### config.mk
export PLATFORM = ihp-sg13g2
export DESIGN_NAME = jk2102_i2c_ppt_ctrl
export DESIGN_NICKNAME = d
export VERILOG_FILES = /design/src/rtl/jk2102_i2c_ppt_ctrl.sv
export SDC_FILE = /design/constraint.sdc
export NUM_CORES = 1
export LEC_CHECK = 0
export BUFFER_PORTS_ARGS = -buffer_cell sg13g2_buf_2
export CORE_ASPECT_RATIO = 0.8
export CORE_MARGIN = 20
export CORE_UTILIZATION = 40
export DETAILED_ROUTE_END_ITERATION = 8
export HOLD_SLACK_MARGIN = 0.08
export PLACE_DENSITY_LB_ADDON = 0.2
export SLEW_MARGIN = 20
export SYNTH_ARGS = -nofsm -noshare
export SYNTH_HDL_FRONTEND = slang
export SYNTH_SLANG_ARGS = --single-unit
### constraint.sdc
create_clock -name clk -period 1.8 [get_ports clk]
set_input_delay 0.45 -clock clk [delete_from_list [all_inputs] [get_ports clk]]
set_output_delay 0.45 -clock clk [all_outputs]
set_load 0.02 [all_outputs]
### src/rtl/jk2102_i2c_ppt_ctrl.sv
// Presentation-controller I2C slave: writes load an 8-bit control register on uo_out,
// reads return the ui_in buttons. SCL/SDA are oversampled by clk; SDA is open-drain.
module jk2102_i2c_ppt_ctrl #(
   parameter logic [6:0] I2C_ADDR = 7'h5A
) (
   input  logic       clk,
   input  logic       rst,
   input  logic       ena,
   input  logic [7:0] ui_in,
   output logic [7:0] uo_out,
   input  logic [7:0] uio_in,
   output logic [7:0] uio_out,
   output logic [7:0] uio_oe
);

   localparam logic [2:0] ST_IDLE      = 3'd0;
   localparam logic [2:0] ST_ADDR      = 3'd1;
   localparam logic [2:0] ST_ADDR_ACK  = 3'd2;
   localparam logic [2:0] ST_WRITE     = 3'd3;
   localparam logic [2:0] ST_WRITE_ACK = 3'd4;
   localparam logic [2:0] ST_READ      = 3'd5;
   localparam logic [2:0] ST_READ_ACK  = 3'd6;
   localparam logic [2:0] ST_WAIT      = 3'd7;

   logic       scl_s1_reg, scl_s2_reg, scl_h_reg;
   logic       sda_s1_reg, sda_s2_reg, sda_h_reg;
   logic [2:0] state_reg;
   logic [2:0] bit_cnt_reg;
   logic       byte_done_reg;
   logic [7:0] shift_reg;
   logic [7:0] tx_reg;
   logic [7:0] ctrl_reg;
   logic       ack_reg;
   logic       sda_drive_reg;

   logic scl_rise, scl_fall, sda_rise, sda_fall;
   logic start_det, stop_det;

   wire unused = &{1'b0, ena, uio_in[7:2], 1'b0};

   assign scl_rise  =  scl_s2_reg & ~scl_h_reg;
   assign scl_fall  = ~scl_s2_reg &  scl_h_reg;
   assign sda_rise  =  sda_s2_reg & ~sda_h_reg;
   assign sda_fall  = ~sda_s2_reg &  sda_h_reg;
   assign start_det = sda_fall & scl_s2_reg;
   assign stop_det  = sda_rise & scl_s2_reg;

   always_ff @(posedge clk) begin
      if (rst) begin
         scl_s1_reg    <= 1'b1;
         scl_s2_reg    <= 1'b1;
         scl_h_reg     <= 1'b1;
         sda_s1_reg    <= 1'b1;
         sda_s2_reg    <= 1'b1;
         sda_h_reg     <= 1'b1;
         state_reg     <= ST_IDLE;
         bit_cnt_reg   <= 3'd0;
         byte_done_reg <= 1'b0;
         shift_reg     <= 8'h00;
         tx_reg        <= 8'h00;
         ctrl_reg      <= 8'h00;
         ack_reg       <= 1'b1;
         sda_drive_reg <= 1'b0;
      end else begin
         scl_s1_reg <= uio_in[0];
         scl_s2_reg <= scl_s1_reg;
         scl_h_reg  <= scl_s2_reg;
         sda_s1_reg <= uio_in[1];
         sda_s2_reg <= sda_s1_reg;
         sda_h_reg  <= sda_s2_reg;

         if (start_det) begin
            state_reg     <= ST_ADDR;
            bit_cnt_reg   <= 3'd0;
            byte_done_reg <= 1'b0;
            sda_drive_reg <= 1'b0;
         end else if (stop_det) begin
            state_reg     <= ST_IDLE;
            bit_cnt_reg   <= 3'd0;
            byte_done_reg <= 1'b0;
            sda_drive_reg <= 1'b0;
         end else begin
            case (state_reg)
               // byte_done separates the 8th falling edge from the one right after START
               ST_ADDR: begin
                  if (scl_rise) begin
                     shift_reg   <= {shift_reg[6:0], sda_s2_reg};
                     bit_cnt_reg <= bit_cnt_reg + 3'd1;
                     if (bit_cnt_reg == 3'd7) byte_done_reg <= 1'b1;
                  end else if (scl_fall && byte_done_reg) begin
                     byte_done_reg <= 1'b0;
                     if (shift_reg[7:1] == I2C_ADDR) begin
                        sda_drive_reg <= 1'b1;
                        state_reg     <= ST_ADDR_ACK;
                     end else begin
                        state_reg <= ST_WAIT;
                     end
                  end
               end
               ST_ADDR_ACK: begin
                  if (scl_fall) begin
                     bit_cnt_reg <= 3'd0;
                     if (shift_reg[0]) begin
                        tx_reg        <= ui_in;
                        sda_drive_reg <= ~ui_in[7];
                        state_reg     <= ST_READ;
                     end else begin
                        sda_drive_reg <= 1'b0;
                        state_reg     <= ST_WRITE;
                     end
                  end
               end
               ST_WRITE: begin
                  if (scl_rise) begin
                     shift_reg   <= {shift_reg[6:0], sda_s2_reg};
                     bit_cnt_reg <= bit_cnt_reg + 3'd1;
                     if (bit_cnt_reg == 3'd7) begin
                        ctrl_reg      <= {shift_reg[6:0], sda_s2_reg};
                        byte_done_reg <= 1'b1;
                     end
                  end else if (scl_fall && byte_done_reg) begin
                     byte_done_reg <= 1'b0;
                     sda_drive_reg <= 1'b1;
                     state_reg     <= ST_WRITE_ACK;
                  end
               end
               ST_WRITE_ACK: begin
                  if (scl_fall) begin
                     sda_drive_reg <= 1'b0;
                     state_reg     <= ST_WRITE;
                  end
               end
               ST_READ: begin
                  if (scl_rise) begin
                     bit_cnt_reg <= bit_cnt_reg + 3'd1;
                     if (bit_cnt_reg == 3'd7) byte_done_reg <= 1'b1;
                  end else if (scl_fall) begin
                     if (byte_done_reg) begin
                        byte_done_reg <= 1'b0;
                        sda_drive_reg <= 1'b0;
                        state_reg     <= ST_READ_ACK;
                     end else begin
                        tx_reg        <= {tx_reg[6:0], 1'b0};
                        sda_drive_reg <= ~tx_reg[6];
                     end
                  end
               end
               ST_READ_ACK: begin
                  if (scl_rise) begin
                     ack_reg <= sda_s2_reg;
                  end else if (scl_fall) begin
                     if (!ack_reg) begin
                        tx_reg        <= ui_in;
                        sda_drive_reg <= ~ui_in[7];
                        bit_cnt_reg   <= 3'd0;
                        state_reg     <= ST_READ;
                     end else begin
                        state_reg <= ST_WAIT;
                     end
                  end
               end
               default: ;
            endcase
         end
      end
   end

   assign uo_out  = ctrl_reg;
   assign uio_out = 8'h00;
   assign uio_oe  = {6'b000000, sda_drive_reg, 1'b0};

endmodule

-- Yosys cells after proc, flatten, opt, wreduce, memory -nomap -nowiden
Cells that the tools add are included.
W data, S select, Z words.
- bits in latches: 0
- word-level logic and storage cells: 137
- output and inout bits: 24
- memories: 0
- register bits after elaboration: 38
- memory bits (writable): 0
- bits of input ports: 19
- bits in read-only memories: 0
- reduce and logical (&&, ||, !) cells: 18
- divide/modulo/power cells: 0
- shift-type cells: 0
- mux-type cells: 52
- equality and inequality tests: 37
- multipliers: 0
- bitwise operators: 14
- order comparisons: 0
- add/subtract/negate cells: 1
- operator list (cell ; number):
    $mux W7 ; 8
    $mux W3 ; 18
    $ne A4 B4 Y1 const B ; 11
    $ne A2 B2 Y1 const B ; 15
    $reduce_and A12 Y1 ; 2
    $pmux W7 S3 ; 1
    $mux W1 ; 20
    $pmux W3 S6 ; 1
    $reduce_and A13 Y1 ; 1
    $eq A3 B3 Y1 const B ; 4
    $reduce_and A11 Y1 ; 1
    $pmux W3 S3 ; 1
    $not A1 Y1 ; 8
    $reduce_and A4 Y1 ; 2
    $reduce_bool A8 Y1 ; 1
    $eq A7 B7 Y1 const B ; 1
    $and A1 B1 Y1 ; 6
    $eq A3 B2 Y1 const B ; 2
    $pmux W1 S6 ; 1
    $reduce_and A6 Y1 ; 1
    $reduce_bool A3 Y1 ; 2
    $reduce_bool A6 Y1 ; 1
    $reduce_or A3 Y1 ; 2
    $reduce_and A5 Y1 ; 1
    11 further kinds ; 11

-- Logic depth before layout (Yosys ltp)
Gate-level depths: netlist of run 1.
- depth after elaboration: 8
- depth in mapped cells: 8
- gate-level depth less buffers: 5

-- Least setup slack after synthesis of run 1
No wires, ideal clock.
- path type: reg-to-reg
- start point: register scl_s2_reg
- end point: register ctrl_reg[5], in the netlist uo_out[5]
- clock period less this slack: 1.256 ns
- setup slack: 0.544 ns
- arrival time: 1.135 ns
- path buffers: 3
- cell stages (with the launch flop): 9
- required time: 1.679 ns
- setup time: 0.121 ns
- cell sequence: dfrbpq_1 -> buf_8 -> nor2b_2 -> nand4_1 -> buf_4 -> nor4_2 -> buf_8 -> nand2b_1 -> a21oi_2
- cells in the longest elaborated chain, start to end: 3
- elaborated cells on any way between the ends: 6
- those cells by class: bitwise: 5; reduce/logical: 1
- RTL lines (item ; line ; source):
    start: declaration ; 25 ; logic scl_s1_reg, scl_s2_reg, scl_h_reg;
    start signal: assignment ; 66 ; scl_s2_reg <= scl_s1_reg;
    $and A1 B1 Y1, on equally long branches ; 46, 45 ;
    $not A1 Y1 (no line) ; - ;
    $reduce_and A5 Y1 (no line) * ; - ;
    end signal: assignment ; 118 ; ctrl_reg <= {shift_reg[6:0], sda_s2_reg};
    end: declaration ; 32 ; logic [7:0] ctrl_reg;
Every way passes the cells marked *; elsewhere a longest branch is shown, timed or not.
A chain may end at the register's enable or synchronous reset.

-- Worst setup path after layout of run 1
- start point: register sda_s2_reg
- end point: register ctrl_reg[6], in the netlist uo_out[6]
- cells in the longest elaborated chain, start to end: 5
- elaborated cells on any way between the ends: 8
- those cells by class: bitwise: 7; reduce/logical: 1
- RTL lines (item ; line ; source):
    start: declaration ; 26 ; logic sda_s1_reg, sda_s2_reg, sda_h_reg;
    start signal: assignment ; 69 ; sda_s2_reg <= sda_s1_reg;
    $not A1 Y1 ; 44 ; assign sda_fall = ~sda_s2_reg & sda_h_reg;
    $and A1 B1 Y1 ; 44 ;
    $and A1 B1 Y1 ; 45 ; assign start_det = sda_fall & scl_s2_reg;
    $not A1 Y1 (no line) ; - ;
    $reduce_and A5 Y1 (no line) * ; - ;
Marks and branches as above.

==> results of run 1 <==
-- cell usage after synthesis, drive strengths merged, types with 3 or more instances --
cell	instances
nor2	10
or2	9
and2	4
a21oi	25
a221oi	3
mux2	15
inv	9
nand2	26
nand2b	19
nor3	3
buf	28
dfrbpq	38
o21ai	17
nor4	3
nor2b	23
nand3	10
-- layer usage --
layer / up-vias / part of all wire (%)
Metal3: 12 / 47
Metal1: 963 / -
Metal5: - / 0.14
Metal4: 3 / 0.39
Metal2: 716 / 52
-- metrics by stage --
| step | total power [mW] | cell area [sq um] |
|---|---|---|
| finish | 1.59 | 4590 |
| global route | 1.65 | 4590 |
| CTS | 1.61 | 4590 |
| detailed placement | 1.22 | 4450 |
| global placement | 1.22 | 4450 |
| floorplan | 1.22 | 4410 |
-- logic make-up after synthesis --
kind of cell | share of synthesized area [%]
AND/OR/NAND/NOR | 25.3
AO/OA/AOI/OAI | 12.5
flip-flops | 46.1
buffers and inverters | 8.04
multiplexers | 7.05
XOR/XNOR | 0.718
other | 0.359
-- critical path: stages (launching register included) --
cell and delay, ns:
dfrbpq_1 0.26, xnor2_1 0.15, nand4_1 0.24, nor4_2 0.31, buf_2 0.20, nand2b_1 0.10, a21oi_2 0.05
-- cell type report --
type / count / area (sq um) / area share [%]
clock buffer: 9 / 131 / 2.84
multi-input combinational: 178 / 1840 / 40.1
timing repair buffer: 38 / 314 / 6.84
tie: 53 / 385 / 8.38
inverter: 9 / 50.8 / 1.11
clock inverter: 2 / 10.9 / 0.237
sequential: 38 / 1860 / 40.5
-- power breakdown --
group / internal (mW) / total (mW) / switching [mW]
Sequential: 1.13 / 1.14 / 0.00531
Clock: 0.186 / 0.382 / 0.195
Combinational: 0.0231 / 0.0769 / 0.0537
-- worst max path at each step --
| stage | from | to | slack (ns) | depth (start not counted) |
|---|---|---|---|---|
| 2_1_floorplan | scl_s2_reg | uo_out[5] | 0.54 | 8 |
| 3_3_place_gp | sda_s2_reg | uo_out[6] | 0.35 | 6 |
| 3_5_place_dp | sda_s2_reg | uo_out[6] | 0.33 | 6 |
| 4_1_cts | sda_s2_reg | uo_out[6] | 0.33 | 6 |
| 5_1_grt | sda_s2_reg | uo_out[6] | 0.20 | 6 |
| 6_report | sda_s2_reg | uo_out[6] | 0.38 | 6 |
==> flow_metrics.tcl, run 1 <==
set metrics [dict create \
    clk-insertion-delay-late_ns 0.23 \
    track_usage_pct 4.64 \
    worst_slew_pin_slew_ns 0.325 \
    dp.final_hpwl_microns 4900 \
    ant_nets 0 \
    p_per_area_nw_per_um2 347 \
    ys.flop_type "dfrbpq_1" \
    status "complete, no violations" \
    top_usage_layer "Metal2" \
    diodes 0 \
    avgSynthCellArea_sq_um 15.8 \
    period_minus_slack_ns 1.42 \
    drt-metal2-wl_microns 3350 \
    r2r_slack_ns 0.38 \
    path_class "register to register" \
    syn_area_sq_um 4040 \
    dp_cells 316 \
    holdPathStages 1 \
    drt-initial-drc-count 44 \
    cts_root_buf "buf_4" \
    hold_buffers 0 \
    synth_top_area_share_pct 46.1 \
    holdCritStartpoint "scl_s1_reg" \
    wl_metal3_microns 3050 \
    setup_viol 0 \
    period_share_pct 79.0 \
    grt_pass1_vias 1824 \
    grt_overflow_total 0 \
    route.detailed.drc 0 \
    cts_tree "built" \
    post_cts_resize_count 0 \
    holdCritPathClass "register to register" \
    relSlewSlack_pct 87.0 \
    clkTransAtPathRegs_ns 0.04 \
    htreeDepth 3 \
    ys_ff_latch 38 \
    dieArea_sq_um 19800 \
    rr_endpoint "uo_out[6]" \
    dr.pass1.iters 4 \
    drive_above_1_share_pct 16.8 \
    fin_tns_setup_ns 0 \
    routed_wl_microns 6430 \
    clk_path_buf_depth 2 \
    whs_endpoint "scl_s2_reg" \
    yosysWarnings 1 \
    timing.rr.start "sda_s2_reg" \
    p_leak_nw 333 \
    drv_cap 0 \
    core_area_sq_um 9720 \
    cp_max_fo 6 \
    final_nets 346 \
    grt_max_degree 9 \
    rows 23 \
    grt_util_metal3_pct 7.81 \
    grtUsagemetal2_pct 11.1 \
    drv_fanout 0 \
    peakVddDrop_uv 5410 \
    timing.final.ws_setup_ns 0.378 \
    die_h_microns 130 \
    fin_util_pct 47.2 \
    clock-sinks 38 \
    die_w_microns 152 \
    syn_to_final_growth_pct 13.7 \
    grt_pass1_wl_microns 10500 \
    yosysTopAreaCell "dfrbpq_1" \
    hold_viol 0 \
    postCtsSetupRepairBufs 0 \
    holdWs_ns 0.285 \
    io_buffers 20 \
    arrival_ns 1.53 \
    fmax_mhz 703 \
    ys_seq_area_share_pct 46.1 \
    gp_congestion 0.503 \
    startpoint_type "register" \
    end_kind "register" \
    synth_area_leaders "dfrbpq_1 46%, nor2b_1 4.9%, a21oi_1 4.3%" \
    n_fill_cell 606 \
    antenna_found_initial 0 \
    final_cells 327 \
    ys_types 36 \
    numCtsBuffers 9 \
    use_metal4_pct 0 \
    dpl_worst_slack_ns 0.334 \
    num_vias 1694 \
    taps 0 \
    rsz0062_at_grt "false" \
    syn_inst 255 \
    required_ns 1.91 \
    ff2ff_path_depth 6 \
    finalClockSkew_ns 0.00407 \
    layout_common_cells "38 x dfrbpq_1, 38 x tiehi, 22 x nor2b_1, 21 x buf_2" \
    wl_per_cell_microns 19.7 \
    dr_wl_metal4_microns 25 \
    start_util_pct 41.6 \
    slew_viol_final 0 \
    io_pins 43 \
    vias_per_cell 5.18 \
]
Power figures use the tool's default switching activity.
==> inputs of run 2 (changes only) <==
clock period = 1.2 ns   (was 1.8 ns; I/O delays follow)
==> run 2 against run 1 <==
Combinational power grew 64%. Final cell count increased by 7.3%. Design area grew 5.3%. Largest cell class unchanged.
==> flow_metrics.tcl, run 2 (same netlist as run 1, synthesis figures left out) <==
set metrics [dict create \
    dieArea_sq_um 19800 \
    crit_path_cell_trace "nor2b_2 > nand4_1 > buf_2 > nor4_2 > buf_2 > buf_8 > nand2b_1 > a21oi_2" \
    die_w_microns 152 \
    antenna_found_initial 0 \
    holdCritStartpoint "uio_in[1]" \
    cp_max_fo 8 \
    final_nets 370 \
    slew_viol_final 0 \
    routed_wl_microns 6930 \
    max_stage_delay_ns 0.19 \
    status "complete, no violations" \
    grt_max_degree 9 \
    num_vias 1759 \
    peakVddDrop_uv 4580 \
    syn_to_final_growth_pct 19.7 \
    grt_pass1_vias 1878 \
    setup_viol 0 \
    relSlewSlack_pct 92.3 \
    holdWs_ns 0.232 \
    hold_buffers 0 \
    drt-initial-drc-count 29 \
    timing.rr.start "scl_s2_reg" \
    clkTransAtPathRegs_ns 0.04 \
    cts_root_buf "buf_4" \
    p_leak_nw 318 \
    crit_top_cell "buf_2" \
    taps 0 \
    drt-metal2-wl_microns 3770 \
    arrival_ns 1.25 \
    regArea_sq_um 1870 \
    timing.final.ws_setup_ns 0.0633 \
    ant_nets 0 \
    die_h_microns 130 \
    drv_cap 0 \
    cts_tree "built" \
    switching_share_pct 16.0 \
    cpMaxStageDelayCell "dfrbpq_1" \
    holdCritPathClass "input port to register" \
    grt_overflow_total 0 \
    route.detailed.drc 0 \
    p_sw_mw 0.385 \
    track_usage_pct 5.01 \
    clock-sinks 38 \
    power.internal_mw 2.02 \
    path_class "register to register" \
    final_common_cell "tiehi" \
    vias_per_cell 5.01 \
    clockPowerShare_pct 23.9 \
    hold_viol 0 \
    p_comb_share_pct 5.2 \
    dr_wl_metal4_microns 49 \
    numCtsBuffers 9 \
    dp.final_hpwl_microns 5390 \
    layout_common_cells "38 x tiehi, 34 x dfrbpq_1, 33 x buf_1, 27 x buf_2, 21 x nor2b_1" \
    multiInputGateArea_sq_um 1860 \
    required_ns 1.31 \
    finalInstanceArea_sq_um 4840 \
    htreeDepth 3 \
    fin_tns_setup_ns 0 \
    startpoint_type "register" \
    period_share_pct 94.7 \
    end_kind "register" \
    post_dp_cell_area_sq_um 4640 \
    fmax_mhz 880 \
    rsz0062_at_grt "true" \
    drv_fanout 0 \
    p_seq_share_pct 70.9 \
    dr.pass1.iters 6 \
    dpl_worst_slack_ns 0.0189 \
    worst_slew_pin_slew_ns 0.192 \
    diodes 0 \
    start_util_pct 41.6 \
    clk-insertion-delay-late_ns 0.23 \
    finalClockSkew_ns 0.00280 \
    period_minus_slack_ns 1.14 \
    io_pins 43 \
    io_buffers 20 \
    crit_start "scl_s2_reg" \
    core_area_sq_um 9720 \
    drive_above_1_share_pct 19.9 \
    wl_metal3_microns 3110 \
    gp_congestion 0.510 \
    n_fill_cell 612 \
    wl_per_cell_microns 19.8 \
    totalPowerFinal_mw 2.40 \
    p_per_area_nw_per_um2 497 \
    clk_path_buf_depth 2 \
    grt_pass1_wl_microns 11200 \
    rows 23 \
]
[run 2: cell types whose count changed in the layout (fill, tap and decap cells not counted), sizes merged]
cell / delta
buf: +24
[run 2: cell type report]
class | instances | share of cell area [%]
clock buffer | 9 | 2.70
inverter | 9 | 1.05
clock inverter | 2 | 0.225
tie | 53 | 7.95
sequential | 38 | 38.6
timing repair buffer | 62 | 11.0
multi-input combinational | 178 | 38.4
[run 2: path summary, 6_finish.rpt]
check / endpoint / slack [ns] / cells past startpoint
worst max-delay path: uo_out[5] / 0.06 / 8
worst min-delay path: sda_s1_reg / 0.23 / 2
worst max register to register: uo_out[5] / 0.06 / 8
worst min register to register: scl_s2_reg / 0.28 / 1
[run 2: timing repair]
| item | in CTS | in global routing |
|---|---|---|
| gates resized for setup | 0 | 9 |
| endpoints found under the hold margin | 0 | 0 |
| setup buffers | 0 | 2 |
| setup endpoints to repair | 0 | 26 |
[run 2: critical path: cells and delay by family, from the launching register on]
kind	cells	cell delay, ns
simple gates	4	0.46
buf+inv	3	0.31
flops	1	0.19
compound gates	1	0.05
[run 2: per-stage QoR]
stage / utilization, % / std cells
3_5_place_dp: 47.7 / 338
6_report: 49.7 / 351
3_3_place_gp: 47.7 / 338
4_1_cts: 49.2 / 349
5_1_grt: 49.7 / 351
2_1_floorplan: - / 306
[run 2: metal layers]
layer | vias to the layer above | global-route usage (%) | part of all wire [%]
Metal1 | 1004 | - | -
Metal2 | 739 | 11.8 | 54
Metal4 | 0 | 0 | 0.71
Metal5 | - | 0 | 0
Metal3 | 16 | 8.56 | 45
[run 2: power by group through the flow]
| stage | sequential, mW | clock [mW] | combinational (mW) |
|---|---|---|---|
| floorplan | 1.72 | 0 | 0.101 |
| global placement | 1.72 | 0 | 0.119 |
| detailed placement | 1.72 | 0 | 0.121 |
| CTS | 1.70 | 0.600 | 0.121 |
| global route | 1.70 | 0.648 | 0.143 |
| finish | 1.70 | 0.573 | 0.126 |
==> inputs of run 3 (changes only) <==
CTS_BUF_LIST = sg13g2_buf_8 sg13g2_buf_16   (was not set)
==> run 3 against run 2 <==
Worst setup slack worse by 0.040 ns. Routed wire length rose by 0.35%. Sequential share of layout area is 0.60 points lower. Critical path type unchanged.
==> flow_metrics.tcl, run 3 (same netlist as run 1, synthesis figures left out) <==
set metrics [dict create \
    crit_path_cell_trace "nor2b_1 > buf_2 > nand3b_1 > and2_1 > or4_1 > a21oi_1" \
    dr.pass1.iters 4 \
    io_pins 43 \
    multiInputGateArea_sq_um 1850 \
    timing.final.ws_setup_ns 0.0233 \
    die_h_microns 130 \
    track_usage_pct 5.03 \
    startpoint_type "register" \
    clkTransAtPathRegs_ns 0.03 \
    ant_nets 0 \
    antenna_found_initial 0 \
    cts_root_buf "buf_8" \
    die_w_microns 152 \
    dp.final_hpwl_microns 5390 \
    period_share_pct 98.1 \
    holdCritStartpoint "scl_s1_reg" \
    numCtsBuffers 9 \
    num_vias 1765 \
    ff2ff_path_depth 6 \
    post_dp_cell_area_sq_um 4640 \
    fin_util_pct 50.4 \
    cts_tree "built" \
    drive_above_1_share_pct 18.5 \
    htreeDepth 3 \
    power.internal_mw 2.30 \
    required_ns 1.23 \
    final_common_cell "tiehi" \
    clock-sinks 38 \
    totalPowerFinal_mw 2.73 \
    clk_path_buf_depth 2 \
    cp_max_fo 8 \
    vias_per_cell 5.03 \
    dpl_worst_slack_ns 0.0189 \
    grt_overflow_total 0 \
    max_stage_delay_ns 0.24 \
    path_class "register to register" \
    finalInstanceArea_sq_um 4900 \
    wl_per_cell_microns 19.8 \
    r2r_slack_ns 0.02 \
    holdWs_ns 0.280 \
    regArea_sq_um 1870 \
    clk-insertion-delay-late_ns 0.18 \
    start_util_pct 41.6 \
    rr_endpoint "bit_cnt_reg[1]" \
    dieArea_sq_um 19800 \
    finalClockSkew_ns 0.00385 \
    drv_fanout 0 \
    dp_cells 338 \
    n_fill_cell 601 \
    grt_pass1_wl_microns 11200 \
    clockPowerShare_pct 32.8 \
    relSlewSlack_pct 90.6 \
    p_per_area_nw_per_um2 557 \
    cpMaxStageDelayCell "dfrbpq_1" \
    fin_tns_setup_ns 0 \
    holdPathStages 1 \
    gp_congestion 0.510 \
    arrival_ns 1.21 \
    taps 0 \
    timing.rr.start "state_reg[1]" \
    core_area_sq_um 9720 \
    final_cells 351 \
    p_comb_share_pct 4.6 \
    peakVddDrop_uv 4850 \
    routed_wl_microns 6960 \
    syn_to_final_growth_pct 21.4 \
    status "complete, no violations" \
    switching_share_pct 15.8 \
    diodes 0 \
    p_sw_mw 0.432 \
    worst_slew_pin_slew_ns 0.236 \
    grt_pass1_vias 1871 \
    route.detailed.drc 0 \
    layout_common_cells "38 x tiehi, 36 x dfrbpq_1, 34 x buf_1, 25 x buf_2, 22 x nor2b_1" \
    drt-initial-drc-count 57 \
    hold_viol 0 \
    period_minus_slack_ns 1.18 \
    drv_cap 0 \
    whs_endpoint "scl_s2_reg" \
    io_buffers 20 \
    end_kind "register" \
    rows 23 \
    p_seq_share_pct 62.6 \
    slew_viol_final 0 \
    grt_max_degree 9 \
    fmax_mhz 850 \
    holdCritPathClass "register to register" \
    p_leak_nw 318 \
    final_nets 370 \
    setup_viol 0 \
    rsz0062_at_grt "true" \
]
-- run 3: changes by cell type in the layout (fill, tap and decap cells not counted), moves of 2 or more --
cell	previous run	this run
buf_2	27	25
buf_4	9	1
buf_8	2	11
dfrbpq_1	34	36
dfrbpq_2	4	2
-- run 3: repair_timing --
action,4_1_cts,5_1_grt
gates resized for setup,0,5
setup buffers,0,2
hold buffers,0,0
setup endpoints to repair,0,26
-- run 3: layer usage --
layer	routed length, microns	global-route usage (%)	vias to the layer above
Metal1	-	-	1009
Metal2	3840	12.3	735
Metal3	3070	8.25	21
Metal4	51	0	0
Metal5	0	0	-
-- run 3: worst max-delay path: cells and delay by family, from the launching register on --
family | cells | cell delay, ns
AO/OA/AOI/OAI | 1 | 0.09
buffers and inverters | 1 | 0.13
flip-flops | 1 | 0.24
AND/OR/NAND/NOR | 4 | 0.58
-- run 3: how the worst max path moves through the flow --
| stage | cells past startpoint | to | start | slack [ns] |
|---|---|---|---|---|
| floorplan | 8 | uo_out[5] | scl_s2_reg | -0.04 |
| global placement | 5 | uo_out[4] | state_reg[0] | 0.01 |
| detailed placement | 6 | sda_drive_reg | state_reg[2] | 0.02 |
| CTS | 6 | sda_drive_reg | state_reg[2] | 0.009 |
| global route | 8 | uo_out[5] | scl_s2_reg | -0.04 |
| finish | 6 | bit_cnt_reg[1] | state_reg[1] | 0.02 |
-- run 3: layout make-up --
class,count,area share (%)
Tie cell,53,7.84
Clock buffer,9,4.33
Multi-Input combinational cell,178,37.6
Timing Repair Buffer,62,10.9
Clock inverter,2,0.222
Inverter,9,1.04
Sequential cell,38,38.0
-- run 3: power groups by stage --
stage	Combinational (mW)	Sequential [mW]	Clock, mW
after floorplan	0.101	1.72	0
after global placement	0.119	1.72	0
after detailed placement	0.121	1.72	0
after CTS	0.121	1.71	0.922
after global routing	0.142	1.71	0.974
final	0.125	1.71	0.895
